===== src/rtl/pkt_header_insert.sv =====
// Avalon-ST header inserter: FWFT input FIFO, one header beat per packet, orphan drop, eop-less termination.
// Define PKT_HDR_INSERT_STATS_EN to add the stat_pkts/stat_drops/stat_terms counters and ports.
module pkt_header_insert #(
    parameter int DATA_WIDTH    = 64,
    parameter int FIFO_DEPTH    = 32,
    parameter int NODE_ID       = 7,
    parameter int NODE_ID_WIDTH = 4,
    parameter int SEQ_WIDTH     = 28,
    localparam int EW           = $clog2(DATA_WIDTH / 8)
) (
    input  logic                  clk,
    input  logic                  reset,
    input  logic                  hdr_en,
    input  logic                  in_valid,
    input  logic                  in_sop,
    input  logic                  in_eop,
    input  logic                  in_error,
    input  logic [EW-1:0]         in_empty,
    input  logic [DATA_WIDTH-1:0] in_data,
    output logic                  in_ready,
    output logic                  out_valid,
    output logic                  out_sop,
    output logic                  out_eop,
    output logic                  out_error,
    output logic [EW-1:0]         out_empty,
    output logic [DATA_WIDTH-1:0] out_data,
    input  logic                  out_ready
`ifdef PKT_HDR_INSERT_STATS_EN
    ,
    output logic [31:0]           stat_pkts,
    output logic [15:0]           stat_drops,
    output logic [15:0]           stat_terms
`endif
);
    localparam int AW = $clog2(FIFO_DEPTH);
    localparam int WW = DATA_WIDTH + EW + 3;
    localparam logic [AW:0]              USED_MAX  = (AW + 1)'(FIFO_DEPTH - 2);
    localparam logic [AW:0]              PTR_ONE   = (AW + 1)'(1);
    localparam logic [SEQ_WIDTH-1:0]     SEQ_ONE   = SEQ_WIDTH'(1);
    localparam logic [NODE_ID_WIDTH-1:0] NODE_ID_F = NODE_ID_WIDTH'(NODE_ID);
    localparam logic [0:0]               ST_IDLE   = 1'b0;
    localparam logic [0:0]               ST_BODY   = 1'b1;

    logic [WW-1:0]         mem_r [FIFO_DEPTH];
    logic [AW:0]           wr_ptr_r, rd_ptr_r;
    logic [AW:0]           used_s;
    logic                  fifo_empty_s, wr_en_s, pop_s;
    logic [WW-1:0]         head_s;
    logic                  head_sop_s, head_eop_s, head_err_s;
    logic [EW-1:0]         head_empty_s;
    logic [DATA_WIDTH-1:0] head_data_s;
    logic [0:0]            state_r, state_nxt_s;
    logic                  bypass_r, bypass_nxt_s;
    logic                  first_r, first_nxt_s;
    logic                  term_sel_s, seq_inc_s;
    logic [SEQ_WIDTH-1:0]  seq_r;

    function automatic logic [DATA_WIDTH-1:0] make_header(input logic [SEQ_WIDTH-1:0] seq);
        logic [DATA_WIDTH-1:0] h;
        h = {DATA_WIDTH{1'b0}};
        h[DATA_WIDTH-2 -: NODE_ID_WIDTH]             = NODE_ID_F;
        h[DATA_WIDTH-2-NODE_ID_WIDTH -: SEQ_WIDTH]   = seq;
        return h;
    endfunction

    assign used_s       = wr_ptr_r - rd_ptr_r;
    assign fifo_empty_s = (used_s == {(AW + 1){1'b0}});
    // Two-entry slack keeps in_ready a pure function of occupancy
    assign in_ready     = (used_s <= USED_MAX) && !reset;
    assign wr_en_s      = in_valid && in_ready;

    assign head_s       = mem_r[rd_ptr_r[AW-1:0]];
    assign head_sop_s   = head_s[WW-1];
    assign head_eop_s   = head_s[WW-2];
    assign head_err_s   = head_s[WW-3];
    assign head_empty_s = head_s[DATA_WIDTH +: EW];
    assign head_data_s  = head_s[DATA_WIDTH-1:0];

    // A sop at the head after the packet already delivered a beat means its eop was lost
    assign term_sel_s   = (state_r == ST_BODY) && !fifo_empty_s && head_sop_s && !first_r;

    // FIFO storage write
    always_ff @(posedge clk) begin
        if (wr_en_s) begin
            mem_r[wr_ptr_r[AW-1:0]] <= {in_sop, in_eop, in_error, in_empty, in_data};
        end
    end

    // FIFO pointers
    always_ff @(posedge clk or posedge reset) begin
        if (reset) begin
            wr_ptr_r <= {(AW + 1){1'b0}};
            rd_ptr_r <= {(AW + 1){1'b0}};
        end else begin
            if (wr_en_s) wr_ptr_r <= wr_ptr_r + PTR_ONE;
            if (pop_s)   rd_ptr_r <= rd_ptr_r + PTR_ONE;
        end
    end

    // Packet FSM, mode latch and sequence counter
    always_ff @(posedge clk or posedge reset) begin
        if (reset) begin
            state_r  <= ST_IDLE;
            bypass_r <= 1'b0;
            first_r  <= 1'b0;
            seq_r    <= {SEQ_WIDTH{1'b0}};
        end else begin
            state_r  <= state_nxt_s;
            bypass_r <= bypass_nxt_s;
            first_r  <= first_nxt_s;
            if (seq_inc_s) seq_r <= seq_r + SEQ_ONE;
        end
    end

    // Next state, pop and combinational source-side beat
    always_comb begin
        state_nxt_s  = state_r;
        bypass_nxt_s = bypass_r;
        first_nxt_s  = first_r;
        seq_inc_s    = 1'b0;
        pop_s        = 1'b0;
        out_valid    = 1'b0;
        out_sop      = 1'b0;
        out_eop      = 1'b0;
        out_error    = 1'b0;
        out_empty    = {EW{1'b0}};
        out_data     = {DATA_WIDTH{1'b0}};
        case (state_r)
            ST_IDLE: begin
                if (!fifo_empty_s && head_sop_s) begin
                    if (hdr_en) begin
                        out_valid = 1'b1;
                        out_sop   = 1'b1;
                        out_data  = make_header(seq_r);
                        if (out_ready) begin
                            seq_inc_s    = 1'b1;
                            state_nxt_s  = ST_BODY;
                            bypass_nxt_s = 1'b0;
                            first_nxt_s  = 1'b1;
                        end else begin
                            state_nxt_s  = ST_IDLE;
                        end
                    end else begin
                        state_nxt_s  = ST_BODY;
                        bypass_nxt_s = 1'b1;
                        first_nxt_s  = 1'b1;
                    end
                end else if (!fifo_empty_s) begin
                    pop_s = 1'b1;
                end else begin
                    state_nxt_s = ST_IDLE;
                end
            end
            ST_BODY: begin
                if (term_sel_s) begin
                    out_valid = 1'b1;
                    out_eop   = 1'b1;
                    out_error = 1'b1;
                    if (out_ready) begin
                        state_nxt_s = ST_IDLE;
                    end else begin
                        state_nxt_s = ST_BODY;
                    end
                end else if (!fifo_empty_s) begin
                    out_valid = 1'b1;
                    out_sop   = bypass_r & head_sop_s;
                    out_eop   = head_eop_s;
                    out_error = head_err_s;
                    out_empty = head_empty_s;
                    out_data  = head_data_s;
                    if (out_ready) begin
                        pop_s       = 1'b1;
                        first_nxt_s = 1'b0;
                        if (head_eop_s) begin
                            state_nxt_s = ST_IDLE;
                        end else begin
                            state_nxt_s = ST_BODY;
                        end
                    end else begin
                        state_nxt_s = ST_BODY;
                    end
                end else begin
                    state_nxt_s = ST_BODY;
                end
            end
            default: begin
                state_nxt_s = ST_IDLE;
            end
        endcase
    end

`ifdef PKT_HDR_INSERT_STATS_EN
    logic [31:0] stat_pkts_r;
    logic [15:0] stat_drops_r, stat_terms_r;

    // Statistics: packets wrap, drops and terminations saturate
    always_ff @(posedge clk or posedge reset) begin
        if (reset) begin
            stat_pkts_r  <= 32'd0;
            stat_drops_r <= 16'd0;
            stat_terms_r <= 16'd0;
        end else begin
            if (out_valid && out_ready && out_eop) stat_pkts_r <= stat_pkts_r + 32'd1;
            if (pop_s && (state_r == ST_IDLE) && (stat_drops_r != 16'hFFFF)) stat_drops_r <= stat_drops_r + 16'd1;
            if (term_sel_s && out_ready && (stat_terms_r != 16'hFFFF)) stat_terms_r <= stat_terms_r + 16'd1;
        end
    end

    assign stat_pkts  = stat_pkts_r;
    assign stat_drops = stat_drops_r;
    assign stat_terms = stat_terms_r;
`endif

endmodule

===== config.mk =====
export PLATFORM = ihp-sg13g2
export DESIGN_NAME = pkt_header_insert
export DESIGN_NICKNAME = d
export VERILOG_FILES = /design/src/rtl/pkt_header_insert.sv
export SDC_FILE = /design/constraint.sdc
export NUM_CORES = 2
export LEC_CHECK = 0
export BUFFER_PORTS_ARGS = -buffer_cell sg13g2_buf_4
export CORE_ASPECT_RATIO = 0.5
export CORE_MARGIN = 18
export CORE_UTILIZATION = 60
export CTS_BUF_LIST = sg13g2_buf_4 sg13g2_buf_8 sg13g2_buf_16
export DETAILED_ROUTE_END_ITERATION = 10
export PLACE_DENSITY = 0.8
export RECOVER_POWER = 25
export SYNTH_ARGS = -nofsm -noshare
export SYNTH_HDL_FRONTEND = slang
export SYNTH_SLANG_ARGS = --single-unit

===== constraint.sdc =====
create_clock -name clk -period 4.5 [get_ports clk]
set_input_delay 0.9 -clock clk [delete_from_list [all_inputs] [get_ports clk]]
set_output_delay 0.9 -clock clk [all_outputs]
set_load 0.02 [all_outputs]

Word level (Yosys, flattened, before mapping)
Memories as Yosys holds them, arrays and structs flattened.
Cells that the tools add are included.
W data, S select, Z words.
- register bits after elaboration: 43
- memory bits (writable): 2240
- bits of input ports: 75
- output and inout port bits: 72
- word-level logic and storage cells: 80
- memories: 1
- $add $sub $neg: 4
- magnitude comparators: 1
- eq/ne operators: 6
- multiplexer cells: 48
- bitwise gates (word level): 2
- reduce and logical (&&, ||, !) cells: 12
- memory list (name ; words ; bits a word ; read ports ; clocked after Yosys merged registers in ; wr ports ; line ; source):
    mem_r ; 32 ; 70 ; 1 ; 0 ; 1 ; 44 ; logic [WW-1:0] mem_r [FIFO_DEPTH];
- operators by type and width (kind ; count):
    $mux W64 ; 2
    $pmux W64 S2 ; 1
    $mux W62 ; 2
    $mux W1 ; 35
    $add A28 B1 Y28 const B ; 1
    $add A6 B1 Y6 const B ; 2
    $pmux W1 S2 ; 5
    $mux W3 ; 3
    $ne A2 B2 Y1 const B ; 4
    $le A6 B5 Y1 const B ; 1
    $logic_and A1 B1 Y1 ; 6
    $logic_not A6 Y1 ; 1
    $sub A6 B6 Y6 ; 1
    $reduce_and A5 Y1 ; 1
    $logic_not A1 Y1 ; 3
    $ne A3 B3 Y1 const B ; 1
    $reduce_and A3 Y1 ; 1
    $ne A2 B1 Y1 const B ; 1
    $and A1 B1 Y1 ; 1
    $not A1 Y1 ; 1

Depth between registers and ports, before layout
- depth in word-level cells: 8
- mapped depth: 16

Least setup slack after synthesis
OpenSTA, ideal clock, no wires.
- kind: flip-flop to output port
- start: reg rd_ptr_r[1]
- end: out out_data[31]
- data arrival time: 1.681 ns
- required time: 3.600 ns
- slack: 1.919 ns
- stages on the path, launching flop included: 16
- path buffers: 7
- cell sequence: dfrbpq_1 -> buf_16 -> nor2b_2 -> a221oi_1 -> buf_4 -> or3_1 -> buf_2 -> nand4_1 -> a221oi_1 -> buf_8 -> nand2b_2 -> buf_8 -> nand2b_2 -> buf_8 -> buf_16 -> o21ai_1
- longest elaborated chain between the ends: 8
- RTL lines (what ; line ; source):
    from (decl) ; 45 ; logic [AW:0] wr_ptr_r, rd_ptr_r;
    from (signal assigned) ; 93 ; rd_ptr_r <= {(AW + 1){1'b0}};
    from (signal assigned) ; 96 ; if (pop_s) rd_ptr_r <= rd_ptr_r + PTR_ONE;
    $sub A6 B6 Y6 ; 66 ; assign used_s = wr_ptr_r - rd_ptr_r;
    $logic_not A6 Y1 ; 67 ; assign fifo_empty_s = (used_s == {(AW + 1){1'b0}});
    $logic_not A1 Y1 ; - ;
    $logic_and A1 B1 Y1 (3 in a row) ; 80 ; assign term_sel_s = (state_r == ST_BODY) && !fifo_empty_s && head_sop_s && !first_r;
    $mux W64 ; 155 ; if (term_sel_s) begin
    $pmux W64 S2 (*) ; 128 ; case (state_r)
    to (decl) ; 26 ; output logic [DATA_WIDTH-1:0] out_data,
Every way passes the cells marked *; elsewhere a longest branch is shown, timed or not.

Final worst setup path
- start: reg rd_ptr_r[0]
- end: out out_data[21]
Same word-level chain as after synthesis.

==> results.sh <==
export IMPL_coreArea_um2=328000
export IMPL_wl_metal4_um=4660
export IMPL_cts_tree="built"
export IMPL_crit_buf_inv=7
export IMPL_rsz0062_at_grt="false"
export IMPL_finalCritPeriodShare=0.938
export IMPL_cts_reportedPaths_clkPinSlew_ns=0.02
export IMPL_place_congestion=0.454
export IMPL_wl_um=371000
export IMPL_multi_input_comb_area_um2=72000
export IMPL_crit_chain="buf_1, buf_2, buf_2, buf_1, buf_1, buf_1, mux4_1, mux4_1, nor2b_1, a21oi_1, nor2_2, buf_4"
export IMPL_cp_common_cell="buf_1"
export IMPL_critPathMaxFanout=8
export IMPL_chipHeight_um=442
export IMPL_grt_max_degree=9
export IMPL_synth_common_cells="dfrbpq_1 (2283), mux2_1 (2256), mux4_1 (690), buf_1 (420), buf_16 (141)"
export IMPL_ys_seq_elements=2283
export IMPL_drtAntennaViolNets=0
export IMPL_finalSetupViolations=0
export IMPL_antenna_found_initial=0
export IMPL_slew_headroom=0.548
export IMPL_end_kind="output pin"
export IMPL_yosys_warnings=1
export IMPL_crit_family="buffers and inverters"
export IMPL_netlist_area_um2=198000
export IMPL_synth_main_ff_cell="dfrbpq_1"
export IMPL_clockBufferDepth=4
export IMPL_drv_slew=0
export IMPL_clock_fmax_ghz=0.237
export IMPL_required_ns=3.60
export IMPL_cts_hold_buffers=0
export IMPL_synth_most_common_cell="dfrbpq_1"
export IMPL_wl_metal3_um=177000
export IMPL_metal2Wirelength_um=189000
export IMPL_wire_per_inst_um=39.0
export IMPL_drc=0
export IMPL_vias_per_cell=6.22
export IMPL_seq_area_um2=112000
export IMPL_die_w_um=848
export IMPL_first_global_vias=64900
export IMPL_cts_buffers=359
export IMPL_drv_fanout=0
export IMPL_crit_path_max_incr_delay_ns=0.36
export IMPL_io_buffers=146
export IMPL_min_path_type="flip-flop to flip-flop"
export IMPL_finalWorstPathRequiredPeriod_ns=4.22
export IMPL_fin_area_um2=228000
export IMPL_antenna_cells=0
export IMPL_finish_utilization=0.694
export IMPL_grtUsageTotal=0.123
export IMPL_seq_area_frac_synth=0.566
export IMPL_vias=59100
export IMPL_hpwl_um=273000
export IMPL_synth_distinct_cells=40
export IMPL_p_leak_nw=8090
export IMPL_yosys_top_cells_area="dfrbpq_1 (57%), mux2_1 (21%), mux4_1 (13%)"
export IMPL_hold_viol_final=0
export IMPL_power_density_nw_per_um2=337
export IMPL_numClockSinks=2283
export IMPL_drive_gt1_frac=0.0717
export IMPL_drt_first_iter_violations=2721
export IMPL_syn_to_final_growth_pct=15.2
export IMPL_syn_inst=6521
export IMPL_nets=9542
export IMPL_skew_ns=0.0152
export IMPL_dieArea_um2=374000
export IMPL_cp_start_kind="flip-flop"
export IMPL_critPathSlowestCell="buf_1"
export IMPL_drt_pass1_iter_count=5
export IMPL_root_buffer="buf_16"
export IMPL_outcome="complete, no violations"
export IMPL_drv_cap=0
export IMPL_num_rows=107
export IMPL_io_pins=147
export IMPL_nWellTaps=0
export IMPL_htree_levels=6
export IMPL_worstPathArrival_ns=3.32
export IMPL_yosys_area_top_type="dfrbpq_1"
export IMPL_grt_overflow_total=0
export IMPL_netlist_area_leader_share=0.566
export IMPL_avgSynthCellArea_um2=30.3
export IMPL_fillers=12900
export IMPL_placed_cell_area_um2=210000
export IMPL_clk_latency_ns=0.43
export IMPL_timing_setup_tns_ns=0
export IMPL_worstMarginPinSlew_ns=1.13
export IMPL_start_util=0.602
export IMPL_ir_worst_vdd_mv=7.52
export IMPL_grt_pass1_wl_um=540000
export IMPL_crit_type="flip-flop to output pin"
## stage by stage
step,hold slack [ns],power (mW),std cells,worst slack (ns)
after global placement,0.281,57.3,9104,0.555
after CTS,0.286,76.7,9498,0.00170
after global routing,0.304,78.9,9500,0.00874
after detailed placement,0.278,57.7,9104,0.478
final,0.285,76.8,9500,0.278
after floorplan,0.260,54.1,8760,1.92
## worst paths after layout
kind / from / end / slack (ns) / depth (start not counted)
worst min-delay path: seq_r[27]$_DFFE_PP0P_ / seq_r[27]$_DFFE_PP0P_ / 0.29 / 1
worst max register to register: rd_ptr_r[0]$_DFFE_PP0P_ / mem_r[14][45]$_DFFE_PP_ / 0.92 / 13
worst max-delay path: rd_ptr_r[0]$_DFFE_PP0P_ / out_data[21] / 0.28 / 12
max in group asynchronous: reset / seq_r[23]$_DFFE_PP0P_ / 2.66 / 5
worst min register to register: seq_r[27]$_DFFE_PP0P_ / seq_r[27]$_DFFE_PP0P_ / 0.29 / 1
min in group asynchronous: reset / wr_ptr_r[1]$_DFFE_PP0P_ / 0.98 / 2
## flip-flops by register name (all words and copies together), names as in the netlist
signal,count
seq_r,28
wr_ptr_r,6
rd_ptr_r,6
state_r,1
bypass_r,1
first_r,1
mem_r,2240
## placed cells by master, fill, tap and decap left out, types with 4 or more instances in the layout
master	instances
buf_1	902
o21ai_1	47
and3_1	8
tiehi	2240
and4_1	7
buf_2	86
buf_16	394
nor4_1	5
xor2_1	4
nand4_1	22
and2_1	17
xnor2_1	39
nor2_1	25
nor2_2	30
nor3_2	6
nand2_1	44
nor3_1	8
mux2_1	2256
mux4_1	690
buf_4	157
dfrbpq_1	2283
nand3_1	42
a221oi_1	4
a21oi_1	73
inv_1	11
nand2b_1	11
nor2b_1	71
## routing by layer
layer   up-vias  share of wire  GRT usage
Metal5        -        0.00015          0
Metal4        8          0.013  0.0000869
Metal3      699           0.48      0.217
Metal2    28000           0.51      0.281
Metal1    30300              -          -
## cell type report
class	instances	share of cell area
inverters	12	0.000295
repair buffers	1145	0.0422
clock buffers	394	0.0785
tie cells	2240	0.0714
multi-input cells	3426	0.316
flip-flops and latches	2283	0.491
## worst register-to-register path: stages (launching register included)
cell and delay [ns]:
dfrbpq_1 0.34, buf_1 0.22, nor2b_2 0.17, a221oi_1 0.13, or3_1 0.21, a21o_1 0.14, nand4_1 0.06, and3_1 0.27
buf_1 0.20, buf_1 0.18, nand4_1 0.75, buf_2 0.33, buf_1 0.26, mux2_1 0.19
## repair_timing
action                                  in CTS  in global routing
pin swaps                                    0                  1
resized for setup                            7                 11
endpoints found under the setup margin      24                 27
setup buffers                                0                  2
## where the power goes
part | switching, mW | internal [mW] | total (mW)
Combinational | 6.49 | 11.7 | 18.2
Sequential | 2.49 | 37.0 | 39.5
Clock | 6.34 | 12.7 | 19.1
Total | 15.3 | 61.4 | 76.8
## logic make-up (layout without fill, tap and decap cells)
family | after synthesis | after routing | synth area share
other cells | 1 | 2240 | 0.0000367
simple gates | 308 | 308 | 0.0148
mux | 2946 | 2946 | 0.340
xor+xnor | 43 | 43 | 0.00316
flops | 2283 | 2283 | 0.566
compound gates | 129 | 129 | 0.00613
buf+inv | 811 | 1551 | 0.0695
Note: power is estimated with default switching activity, not from simulation.
